`src/rtl/bitwise_sweep_ctrl_pkg.sv`:
```
// Shared types for the bitwise datapath self-check sequencer: FSM state
// encoding, the 5-bit result bundle and the reference model of the datapath.
package bitwise_pkg;

  typedef enum logic [2:0] {
    IDLE,
    APPLY,
    SETTLE,
    CHECK,
    DONE
  } state_e;

  localparam int unsigned RES_W = 5;

  // Bundle order, MSB first: {a_xor_b, a_or_b, a_and_b, b_inv, a_inv}
  typedef struct packed {
    logic a_xor_b;
    logic a_or_b;
    logic a_and_b;
    logic b_inv;
    logic a_inv;
  } res_t;

  function automatic res_t expected_res(input logic a, input logic b);
    res_t r;
    r.a_xor_b = a ^ b;
    r.a_or_b  = a | b;
    r.a_and_b = a & b;
    r.b_inv   = ~b;
    r.a_inv   = ~a;
    return r;
  endfunction

endpackage

```
`src/rtl/bitwise_sweep_ctrl_check.sv`:
```
// Combinational comparator: checks an observed result bundle against the
// reference model for operands a/b. The observed bundle is passed back out
// only when failure logging (BITWISE_SWEEP_LOG_EN) is built in.
module bitwise_check
  import bitwise_pkg::*;
(
  input  logic             a,
  input  logic             b,
  input  logic [RES_W-1:0] obs,
  output logic             mismatch
`ifdef BITWISE_SWEEP_LOG_EN
  ,
  output logic [RES_W-1:0] obs_res
`endif
);

  res_t exp_res;

  // Any differing bit in the bundle marks the whole vector as failing
  always_comb begin
    exp_res  = expected_res(a, b);
    mismatch = (obs != exp_res);
`ifdef BITWISE_SWEEP_LOG_EN
    obs_res  = obs;
`endif
  end

endmodule

```
`src/rtl/bitwise_sweep_ctrl.sv`:
```
// Self-check sequencer for the 1-bit bitwise datapath. Sweeps a/b through
// 00,01,10,11 for N_PASSES passes, waits SETTLE_CYCLES per vector, compares
// the results and reports pass/err_cnt via a four-phase start/done handshake.
// Optional first-failure log ports: define BITWISE_SWEEP_LOG_EN.
module bitwise_sweep_ctrl
  import bitwise_pkg::*;
#(
  parameter int unsigned N_PASSES      = 1,
  parameter int unsigned SETTLE_CYCLES = 1,
  parameter int unsigned ERR_W         = 8
) (
  input  logic             clk,
  input  logic             rst_n,
  input  logic             start,
  output logic             a,
  output logic             b,
  input  logic             a_inv,
  input  logic             b_inv,
  input  logic             a_and_b,
  input  logic             a_or_b,
  input  logic             a_xor_b,
  output logic             busy,
  output logic             done,
  output logic             pass,
  output logic [ERR_W-1:0] err_cnt
`ifdef BITWISE_SWEEP_LOG_EN
  ,
  output logic             fail_vld,
  output logic [1:0]       fail_idx,
  output logic [RES_W-1:0] fail_res
`endif
);

  localparam int unsigned PW = (N_PASSES > 1) ? $clog2(N_PASSES) : 1;
  localparam int unsigned SW = (SETTLE_CYCLES > 1) ? $clog2(SETTLE_CYCLES) : 1;
  localparam logic [PW-1:0] LAST_PASS   = PW'(N_PASSES - 1);
  localparam logic [SW-1:0] SETTLE_INIT = SW'(SETTLE_CYCLES - 1);

  state_e           state_q, state_d;
  logic             a_q, a_d;
  logic             b_q, b_d;
  logic             busy_q, busy_d;
  logic             done_q, done_d;
  logic             pass_q, pass_d;
  logic [ERR_W-1:0] err_q, err_d;
  logic [1:0]       idx_q, idx_d;
  logic [PW-1:0]    pcnt_q, pcnt_d;
  logic [SW-1:0]    scnt_q, scnt_d;

  logic [RES_W-1:0] obs;
  logic             mismatch;
  logic             err_inc;
  logic [ERR_W-1:0] err_next;

`ifdef BITWISE_SWEEP_LOG_EN
  logic             fail_vld_q, fail_vld_d;
  logic [1:0]       fail_idx_q, fail_idx_d;
  logic [RES_W-1:0] fail_res_q, fail_res_d;
  logic [RES_W-1:0] chk_res;
`endif

  assign obs = {a_xor_b, a_or_b, a_and_b, b_inv, a_inv};

  bitwise_check u_check (
    .a        (a_q),
    .b        (b_q),
    .obs      (obs),
    .mismatch (mismatch)
`ifdef BITWISE_SWEEP_LOG_EN
    ,
    .obs_res  (chk_res)
`endif
  );

  // Next-state and registered-output logic for the sweep FSM
  always_comb begin
    state_d  = state_q;
    a_d      = a_q;
    b_d      = b_q;
    busy_d   = busy_q;
    done_d   = done_q;
    pass_d   = pass_q;
    err_d    = err_q;
    idx_d    = idx_q;
    pcnt_d   = pcnt_q;
    scnt_d   = scnt_q;
    err_inc  = mismatch && (err_q != '1);
    err_next = err_q + ERR_W'(err_inc);
`ifdef BITWISE_SWEEP_LOG_EN
    fail_vld_d = fail_vld_q;
    fail_idx_d = fail_idx_q;
    fail_res_d = fail_res_q;
`endif

    case (state_q)
      IDLE: begin
        done_d = 1'b0;
        if (start) begin
          state_d = APPLY;
          busy_d  = 1'b1;
          pass_d  = 1'b0;
          err_d   = '0;
          idx_d   = '0;
          pcnt_d  = '0;
          scnt_d  = '0;
`ifdef BITWISE_SWEEP_LOG_EN
          fail_vld_d = 1'b0;
          fail_idx_d = '0;
          fail_res_d = '0;
`endif
        end
      end

      APPLY: begin
        a_d     = idx_q[1];
        b_d     = idx_q[0];
        scnt_d  = SETTLE_INIT;
        state_d = SETTLE;
      end

      SETTLE: begin
        if (scnt_q == '0) begin
          state_d = CHECK;
        end else begin
          scnt_d = scnt_q - SW'(1);
        end
      end

      CHECK: begin
        err_d = err_next;
`ifdef BITWISE_SWEEP_LOG_EN
        if (mismatch && !fail_vld_q) begin
          fail_vld_d = 1'b1;
          fail_idx_d = idx_q;
          fail_res_d = chk_res;
        end
`endif
        if ((idx_q == 2'd3) && (pcnt_q == LAST_PASS)) begin
          state_d = DONE;
          busy_d  = 1'b0;
          done_d  = 1'b1;
          pass_d  = (err_next == '0);
        end else begin
          idx_d   = idx_q + 2'd1;
          if (idx_q == 2'd3) begin
            pcnt_d = pcnt_q + PW'(1);
          end
          state_d = APPLY;
        end
      end

      DONE: begin
        if (!start) begin
          state_d = IDLE;
          done_d  = 1'b0;
        end
      end

      default: begin
        state_d = IDLE;
        busy_d  = 1'b0;
        done_d  = 1'b0;
      end
    endcase
  end

  // State and output registers with synchronous active-low reset
  always_ff @(posedge clk) begin
    if (!rst_n) begin
      state_q <= IDLE;
      a_q     <= 1'b0;
      b_q     <= 1'b0;
      busy_q  <= 1'b0;
      done_q  <= 1'b0;
      pass_q  <= 1'b0;
      err_q   <= '0;
      idx_q   <= '0;
      pcnt_q  <= '0;
      scnt_q  <= '0;
`ifdef BITWISE_SWEEP_LOG_EN
      fail_vld_q <= 1'b0;
      fail_idx_q <= '0;
      fail_res_q <= '0;
`endif
    end else begin
      state_q <= state_d;
      a_q     <= a_d;
      b_q     <= b_d;
      busy_q  <= busy_d;
      done_q  <= done_d;
      pass_q  <= pass_d;
      err_q   <= err_d;
      idx_q   <= idx_d;
      pcnt_q  <= pcnt_d;
      scnt_q  <= scnt_d;
`ifdef BITWISE_SWEEP_LOG_EN
      fail_vld_q <= fail_vld_d;
      fail_idx_q <= fail_idx_d;
      fail_res_q <= fail_res_d;
`endif
    end
  end

  assign a       = a_q;
  assign b       = b_q;
  assign busy    = busy_q;
  assign done    = done_q;
  assign pass    = pass_q;
  assign err_cnt = err_q;
`ifdef BITWISE_SWEEP_LOG_EN
  assign fail_vld = fail_vld_q;
  assign fail_idx = fail_idx_q;
  assign fail_res = fail_res_q;
`endif

endmodule

```
`config.mk`:
```
export PLATFORM = ihp-sg13g2
export DESIGN_NAME = bitwise_sweep_ctrl
export DESIGN_NICKNAME = d
export VERILOG_FILES = /design/src/rtl/bitwise_sweep_ctrl_pkg.sv /design/src/rtl/bitwise_sweep_ctrl_check.sv /design/src/rtl/bitwise_sweep_ctrl.sv
export SDC_FILE = /design/constraint.sdc
export NUM_CORES = 1
export LEC_CHECK = 0
export BUFFER_PORTS_ARGS = -buffer_cell sg13g2_buf_1
export CORE_AREA = 35 35 98 101
export DETAILED_ROUTE_END_ITERATION = 10
export DIE_AREA = 0 0 133 136
export GPL_TIMING_DRIVEN = 0
export MAX_ROUTING_LAYER = Metal4
export PLACE_DENSITY = 0.81
export SYNTH_ARGS = -nofsm -noshare
export SYNTH_HDL_FRONTEND = slang
export SYNTH_SLANG_ARGS = --single-unit
```
`constraint.sdc`:
```
create_clock -name clk -period 2.9 [get_ports clk]
set_input_delay 0.435 -clock clk [delete_from_list [all_inputs] [get_ports clk]]
set_output_delay 0.435 -clock clk [all_outputs]
set_load 0.01 [all_outputs]
```
==> results of run 1 <==
[how the worst min path moves through the flow]
stage | depth (start not counted) | endpoint | from
after global routing | 2 | pass | pass
final | 2 | pass | pass
after global placement | 2 | pass | pass
after detailed placement | 1 | pcnt_q | pcnt_q
after floorplan | 1 | pcnt_q | pcnt_q
after CTS | 2 | pass | pass
[worst max-delay path, cell delays in order, from the launching register on]
cell      delay, ns
dfrbpq_1       0.19
buf_4          0.09
buf_1          0.16
nand2_2        0.10
nor2_2         0.17
nand2_2        0.16
o21ai_1        0.14
a21o_1         0.14
[cells by family (layout without fill, tap and decap cells)]
group / after synthesis / in the layout
xor+xnor: 3 / 3
flops: 19 / 19
buf+inv: 10 / 39
simple gates: 73 / 73
compound gates: 38 / 38
mux: 1 / 1
other cells: 1 / 19
[per-layer routing]
| layer | vias to the layer above | global-route usage [%] | routed length [um] |
|---|---|---|---|
| Metal2 | 503 | 7.40 | 2070 |
| Metal3 | 34 | 5.45 | 1960 |
| Metal5 | - | - | 0 |
| Metal4 | 0 | 0 | 109 |
| Metal1 | 604 | - | - |
[synthesized netlist by cell type (5+ instances only)]
cell type	instances	share of area (%)
dfrbpq_1	19	43
a21oi_1	14	5.9
nand2_1	14	4.7
nand3_1	12	5.1
nor2b_1	9	3.8
o21ai_1	8	3.4
a22oi_1	7	3.5
inv_1	7	1.8
a21o_1	6	3.5
and2_1	6	2.5
nor2_1	5	1.7
nor3_1	5	2.1
[cells in the final DEF (no fill, tap or decap), types with 2 or more instances in the layout]
cell and instances:
nor4_1 2, a221oi_1 2, nor2b_1 9, inv_1 8, buf_1 24, and2_1 6, a21o_1 6, nor2_1 5
nand2_2 3, xnor2_1 2, buf_2 5, o21ai_1 8, nor2_2 2, nor3_1 5, nand2b_1 3, a21oi_1 14
buf_4 2, nand2_1 14, a22oi_1 7, dfrbpq_1 19, nand4_1 3, and3_1 3, nand3_1 12, tiehi 19
[registers in the layout (all words and copies together), names as in the netlist]
name / count
a: 1
b: 1
busy: 1
done: 1
err_cnt: 8
idx_q: 2
pass: 1
pcnt_q: 1
state_q: 3
[cell type report]
type	instances	area, sq um
timing repair buffer	23	167
inverter	7	38.1
tie	19	138
clock buffer	5	45.4
multi-input combinational	115	1140
sequential	19	931
buffer	3	36.3
fill	202	1300
clock inverter	1	5.44
[where the power goes]
group	internal, W	switching, W
logic	0.0000207	0.0000323
clock network	0.0000354	0.0000572
registers	0.000362	0.00000570
[per-stage QoR]
step	power, W	utilization [%]	area (sq um)	instances	hold slack [ns]
2_1_floorplan	0.000411	-	2280	163	0.273
4_1_cts	0.000516	65.7	2500	192	0.305
3_3_place_gp	0.000423	63.8	2430	183	0.278
5_1_grt	0.000530	65.7	2500	192	0.325
6_report	0.000514	65.7	2500	192	0.300
3_5_place_dp	0.000427	64.4	2450	186	0.288
==> impl_metrics.csv, run 1 <==
group,metric,value,unit
outcome,outcome,"finished clean",
worst_setup_path,rrSetupSlack,1.64,ns
global_route,grt_usage,4.39,%
routing,dr.pass1.iters,4,
die,die_w,133,um
placement,io_buffers,20,
sta,worst_pin_slew,0.185,ns
worst_setup_path,r2r_end,"err_cnt[2]",
clocking,post-cts-setup-buffers,0,
global_route,grt_pass1_wl,6440,um
die,core-area,3800,sq um
routing,avgRoutedWirePerCell,21.6,um
synthesis,synth-seq-area-share,43.3,%
worst_setup_path,cp-startpoint,"state_q[0]",
flow_run,drv_cap,0,
routing,drc_errors,0,
synthesis,synth_xor_area_share,2.02,%
placement,post-place-ws,1.48,ns
min_path,hold_path_class,"flip-flop to flip-flop",
sta,layout_setup_ws,1.64,ns
clocking,htreeDepth,2,
clocking,cts_tree,"built",
synthesis,synth_seq_cells,19,
worst_setup_path,startpoint_type,"flip-flop",
global_route,grt_pass1_vias,1083,
routing,postRouteAntennaNets,0,
sta,final.setup.tns,0,ns
synthesis,synth_comb_area_leader,"simple AND/OR/NAND/NOR gates",
sta,slew_headroom,92.6,%
cells_and_area,area_growth,16.2,%
sta,finalHoldViolations,0,
placement,gp_congestion,0.597,
clocking,holdBufCountCts,0,
pwr,ir_drop,1.65,mV
sta,slew_viol_final,0,
sta,fmax,795,MHz
synthesis,synthSimpleGateAreaFrac,31.7,%
sta,drv_fanout,0,
die,die_area,18100,sq um
worst_setup_path,rr_worst_depth,7,
worst_setup_path,crit_fanout,8,
die,die_y,136,um
worst_setup_path,reg2reg_from,"state_q[0]",
pwr,leakagePower,90.0,nW
clocking,cts_resized,0,
sta,setup_viol,0,
cells_and_area,layout.nets,201,
synthesis,synth_compound_area_share,18.4,%
synthesis,muxShareOfSynthArea,0.843,%
clocking,clk_pin_slew,0.06,ns
synthesis,syn_inst,145,
pwr,p_per_area,206,nW/um^2
synthesis,syn_avg_cell_area,14.8,sq um
routing,finalWirelength,4140,um
die,initial_core_util,56.6,%
synthesis,yosysWarnings,1,
global_route,antenna_found_initial,0,
sta,fin_crit_sh,43.4,%
routing,via_count,1141,
synthesis,synth.distinct_cells,32,
die,taps,0,
clocking,cts_sinks,19,
synthesis,synth_ff_type,"dfrbpq_1",
sta,period_minus_slack,1.26,ns
worst_setup_path,crit_required,2.97,ns
cells_and_area,drive_gt1_share,8.33,%
worst_setup_path,worstPathArrival,1.33,ns
global_route,grt_start_max_net_pins,9,
routing,viasPerCell,5.94,
synthesis,syn_area,2150,sq um
die,io_pins,21,
sta,fin_skew,0.00301,ns
cells_and_area,num_antenna_cells,0,
worst_setup_path,crit_end,"err_cnt[2]",
sta,rsz0062_at_grt,"false",
clocking,clock_latency,0.19,ns
placement,dpl.hpwl,3350,um
clocking,clock_tree.root_cell,"buf_2",
routing,first_iter_violations,66,
clocking,numCtsBuffers,5,
global_route,globalRouteOverflowTotal,0,
die,rows,16,
clocking,cts_buffer_depth,2,
worst_setup_path,critPathCaptureType,"flip-flop",
worst_setup_path,worstSetupPathType,"flip-flop to flip-flop",
(Power assumes the default switching activity.)
==> run 2: changes to the inputs <==
- clock period: 2.9 -> 1.2 ns (I/O delays scaled with it)
==> run 2 against run 1 <==
  * Power increased by 140%
  * Cell count increased by 4.2%
  * Via count increased by 1.1%
  * Largest cell class unchanged
  * Clock-buffer cell count unchanged
  * Global-route usage about the same
  * Critical path type unchanged
  * Utilization increased by 1.9 points
  * Highest routed layer unchanged
  * Wire length increased by 1.8%
==> impl_metrics.csv, run 2 (synthesis results as in run 1) <==
group,metric,value,unit
outcome,outcome,"finished clean",
global_route,grt_usage,4.41,%
routing,first_iter_violations,77,
sta,slew_headroom,92.8,%
worst_setup_path,reg2reg_from,"err_cnt[3]",
pwr,ir_drop,4.07,mV
sta,fmax,879,MHz
worst_setup_path,critPathCaptureType,"flip-flop",
placement,place_inst,186,
worst_setup_path,crit_required,1.27,ns
die,die_y,136,um
cells_and_area,seqCellArea,940,sq um
worst_setup_path,rr_worst_depth,6,
cells_and_area,layout.nets,209,
cells_and_area,final_cell_mix,"buf_1, tiehi, nand2_1, a21oi_1, dfrbpq_1",
die,die_w,133,um
placement,dpl.hpwl,3350,um
global_route,grt_pass1_vias,1106,
clocking,clk_pin_slew,0.06,ns
die,initial_core_util,56.6,%
sta,setup_viol,0,
worst_setup_path,r2r_end,"err_cnt[2]",
worst_setup_path,worstSetupPathType,"flip-flop to flip-flop",
worst_setup_path,worstPathArrival,1.21,ns
die,io_pins,21,
die,core-area,3800,sq um
routing,dr.pass1.iters,4,
routing,drc_errors,0,
worst_setup_path,rrSetupSlack,0.06,ns
placement,io_buffers,20,
clocking,numCtsBuffers,5,
cells_and_area,layout_commonest_cell,"buf_1",
min_path,hold_end,"pass",
global_route,grt_start_max_net_pins,9,
cells_and_area,num_antenna_cells,0,
worst_setup_path,startpoint_type,"flip-flop",
routing,via_count,1154,
cells_and_area,multi_input_area,1140,sq um
sta,drv_fanout,0,
sta,fin_skew,0.00397,ns
clocking,cts_tree,"built",
die,rows,16,
clocking,clock_tree.root_cell,"buf_2",
die,die_area,18100,sq um
clocking,holdBufCountCts,0,
sta,worst_pin_slew,0.181,ns
die,taps,0,
placement,gp_congestion,0.597,
sta,finalHoldViolations,0,
min_path,hold_path_class,"primary input to flip-flop",
clocking,htreeDepth,2,
routing,viasPerCell,5.77,
sta,holdWs,0.184,ns
clocking,cts_buffer_depth,2,
pwr,leakagePower,87.1,nW
worst_setup_path,crit_fanout,8,
cells_and_area,fill_cells,198,
routing,postRouteAntennaNets,0,
pwr,p_per_area,485,nW/um^2
cells_and_area,stdcell_count,200,
routing,avgRoutedWirePerCell,21.1,um
global_route,antenna_found_initial,0,
global_route,globalRouteOverflowTotal,0,
sta,slew_viol_final,0,
cells_and_area,largest_register_ffs,8,
routing,finalWirelength,4220,um
min_path,min_from,"rst_n",
sta,rsz0062_at_grt,"false",
global_route,grt_pass1_wl,6490,um
sta,fin_crit_sh,94.9,%
cells_and_area,area_growth,19.6,%
clocking,clock_latency,0.19,ns
cells_and_area,drive_gt1_share,12.0,%
flow_run,drv_cap,0,
min_path,hold_depth,3,
sta,period_minus_slack,1.14,ns
clocking,cts_sinks,19,
## run 2: cell count changes in the layout (fill, tap and decap cells not counted), sizes merged
cell,delta
buf,+8
## run 2: metrics by stage
step	setup WS [ns]	area [sq um]	TNS, ns	util, %	power [W]
final	0.0618	2570	0	67.7	0.00125
after global placement	0.0645	2430	0	63.8	0.00102
after detailed placement	-0.0232	2450	-0.0232	64.4	0.00103
after global routing	0.00214	2570	0	67.7	0.00129
after CTS	0.0209	2540	0	66.8	0.00125
after floorplan	0.145	2280	0	-	0.000993
## run 2: worst max path at each step
stage / from / to / slack [ns] / depth (start not counted)
2_1_floorplan: err_cnt[3] / err_cnt[2] / 0.15 / 6
3_3_place_gp: err_cnt[3] / err_cnt[2] / 0.06 / 6
3_5_place_dp: state_q[0] / err_cnt[2] / -0.02 / 7
4_1_cts: err_cnt[3] / err_cnt[2] / 0.02 / 6
5_1_grt: err_cnt[3] / err_cnt[2] / 0.002 / 6
6_report: err_cnt[3] / err_cnt[2] / 0.06 / 6
## run 2: layout make-up
| cell class | count | area share [%] |
|---|---|---|
| plain buffers | 3 | 1.41 |
| multi-input cells | 115 | 44.3 |
| repair buffers | 31 | 8.96 |
| clock buffers | 5 | 1.76 |
| tie cells | 19 | 5.36 |
| clock inverters | 1 | 0.212 |
| inverters | 7 | 1.48 |
| flip-flops and latches | 19 | 36.5 |
## run 2: routing by layer
| layer | GRT usage (%) | share of wire (%) | routed length [um] |
|---|---|---|---|
| Metal5 | - | 0 | 0 |
| Metal2 | 7.35 | 50 | 2120 |
| Metal3 | 5.53 | 47 | 1990 |
| Metal4 | 0 | 2.6 | 108 |
## run 2: what timing repair did
| item | 4_1_cts | 5_1_grt |
|---|---|---|
| endpoints found under the setup margin | 4 | 14 |
| gates resized for setup | 2 | 5 |
| pin swaps | 2 | 4 |
| setup buffers | 5 | 3 |
## run 2: power breakdown
group          internal (W)  switching [W]
logic             0.0000539      0.0000795
registers          0.000877      0.0000134
clock network     0.0000855       0.000139
total               0.00102       0.000232
## run 2: worst max-delay path, stage by stage, from the launching register on
cell and delay [ns]:
dfrbpq_2 0.23, and4_2 0.22, a221oi_1 0.09, o21ai_1 0.08, nand2_2 0.12, o21ai_1 0.14, a21o_1 0.14
==> run 3: changes to the inputs <==
- CTS_BUF_LIST: default -> sg13g2_buf_16
==> run 3 against run 2 <==
  * Critical path depth is 1 higher
  * Via count up 2.6%
  * Worst hold slack improved by 0.057 ns
  * Maximum frequency fell by 4.6%
  * Register-to-register slack got worse by 0.06 ns
  * Clock skew decreased by 0.0036 ns
  * Clock power rose to 3.6 times the previous value
  * Sequential share of layout area shrank 2.4 points
  * Wire length is 4.3% higher
  * Utilization rose by 4.7 points
  * Critical path type unchanged
  * Largest cell class unchanged
  * Highest routed layer unchanged
==> impl_metrics.csv, run 3 (synthesis results as in run 1) <==
group,metric,value,unit
sta,setup_viol,0,
clocking,cts_tree,"built",
cells_and_area,area_growth,27.8,%
die,initial_core_util,56.6,%
die,io_pins,21,
min_path,hold_depth,3,
die,die_y,136,um
global_route,grt_pass1_vias,1126,
worst_setup_path,startpoint_type,"flip-flop",
worst_setup_path,worstPathArrival,1.20,ns
die,taps,0,
clocking,cts_sinks,19,
placement,dpl.hpwl,3350,um
worst_setup_path,worstSetupPathType,"flip-flop to flip-flop",
routing,drc_errors,0,
die,die_w,133,um
worst_setup_path,crit_fanout,5,
cells_and_area,multi_input_area,1140,sq um
clocking,numCtsBuffers,5,
routing,first_iter_violations,56,
routing,avgRoutedWirePerCell,22.1,um
clocking,htreeDepth,2,
sta,fin_skew,0.000342,ns
worst_setup_path,rr_worst_depth,7,
die,rows,16,
pwr,p_per_area,674,nW/um^2
cells_and_area,drive_gt1_share,12.6,%
sta,worst_pin_slew,0.187,ns
global_route,antenna_found_initial,0,
cells_and_area,final_cell_mix,"buf_1, tiehi, nand2_1, a21oi_1, dfrbpq_1",
cells_and_area,largest_register_ffs,8,
clocking,clock_latency,0.13,ns
pwr,ir_drop,9.68,mV
sta,fin_crit_sh,99.4,%
pwr,leakagePower,84.4,nW
worst_setup_path,critPathCaptureType,"flip-flop",
placement,gp_congestion,0.597,
clocking,clk_pin_slew,0.02,ns
cells_and_area,stdcell_count,199,
global_route,grt_start_max_net_pins,9,
placement,placedInstanceArea,2450,sq um
sta,period_minus_slack,1.19,ns
pwr,power.total,0.00185,W
worst_setup_path,crit_required,1.21,ns
flow_run,drv_cap,0,
die,die_area,18100,sq um
routing,via_count,1184,
cells_and_area,layout.nets,208,
cells_and_area,fill_cells,172,
die,core-area,3800,sq um
routing,postRouteAntennaNets,0,
sta,fmax,838,MHz
cells_and_area,finish.instance_area,2750,sq um
routing,dr.pass1.iters,4,
global_route,grt_usage,4.56,%
global_route,grt_pass1_wl,6700,um
clocking,cts_buffer_depth,2,
placement,io_buffers,20,
cells_and_area,num_antenna_cells,0,
cells_and_area,final_util,72.3,%
clocking,clock_tree.root_cell,"buf_16",
routing,finalWirelength,4400,um
cells_and_area,layout_commonest_cell,"buf_1",
min_path,hold_path_class,"primary input to flip-flop",
outcome,outcome,"finished clean",
sta,drv_fanout,0,
sta,finalHoldViolations,0,
placement,place_inst,186,
routing,viasPerCell,5.95,
cells_and_area,seqCellArea,940,sq um
sta,slew_viol_final,0,
sta,slew_headroom,92.5,%
global_route,globalRouteOverflowTotal,0,
[run 3: path summary, 6_finish.rpt]
path | from | endpoint | slack, ns
max | err_cnt[5] | err_cnt[3] | 0.007
min | rst_n | pass | 0.24
max reg2reg | err_cnt[5] | err_cnt[3] | 0.007
min reg2reg | pass | pass | 0.29
[run 3: power by group]
group	total (W)	internal [W]	switching (W)
clock	0.000816	0.000608	0.000209
sequential	0.000900	0.000886	0.0000143
combinational	0.000136	0.0000553	0.0000806
total	0.00185	0.00155	0.000304
[run 3: critical path: stages (launching register included)]
cell and delay [ns]:
dfrbpq_1 0.21, and4_2 0.23, a221oi_1 0.09, o21ai_1 0.09
nand2_2 0.13, buf_2 0.12, a21oi_1 0.10, nand2b_1 0.10
[run 3: cell type report]
class | count | share of cell area, %
Tie cell | 19 | 5.01
Clock buffer | 5 | 8.25
Multi-Input combinational cell | 115 | 41.6
Clock inverter | 1 | 0.198
Sequential cell | 19 | 34.2
Timing Repair Buffer | 30 | 8.11
Inverter | 7 | 1.39
Buffer | 3 | 1.32
[run 3: metrics by stage]
stage,hold slack [ns],TNS (ns),setup slack [ns]
6_report,0.240,0,0.00666
3_3_place_gp,0.278,0,0.0645
2_1_floorplan,0.267,0,0.145
4_1_cts,0.240,0,0.00805
5_1_grt,0.255,-0.0679,-0.0472
3_5_place_dp,0.288,-0.0232,-0.0232
[run 3: repair_timing]
item / CTS / global route
hold buffers: 0 / 0
setup endpoints to repair: 2 / 13
setup buffers: 5 / 2
pin swaps: 2 / 5
gates resized for setup: 0 / 7
[run 3: routing by layer]
metal	vias up	global-route usage (%)	wire length [um]
Metal5	-	-	0
Metal4	0	0	157
Metal3	38	5.78	2030
Metal2	523	7.53	2210
Metal1	623	-	-
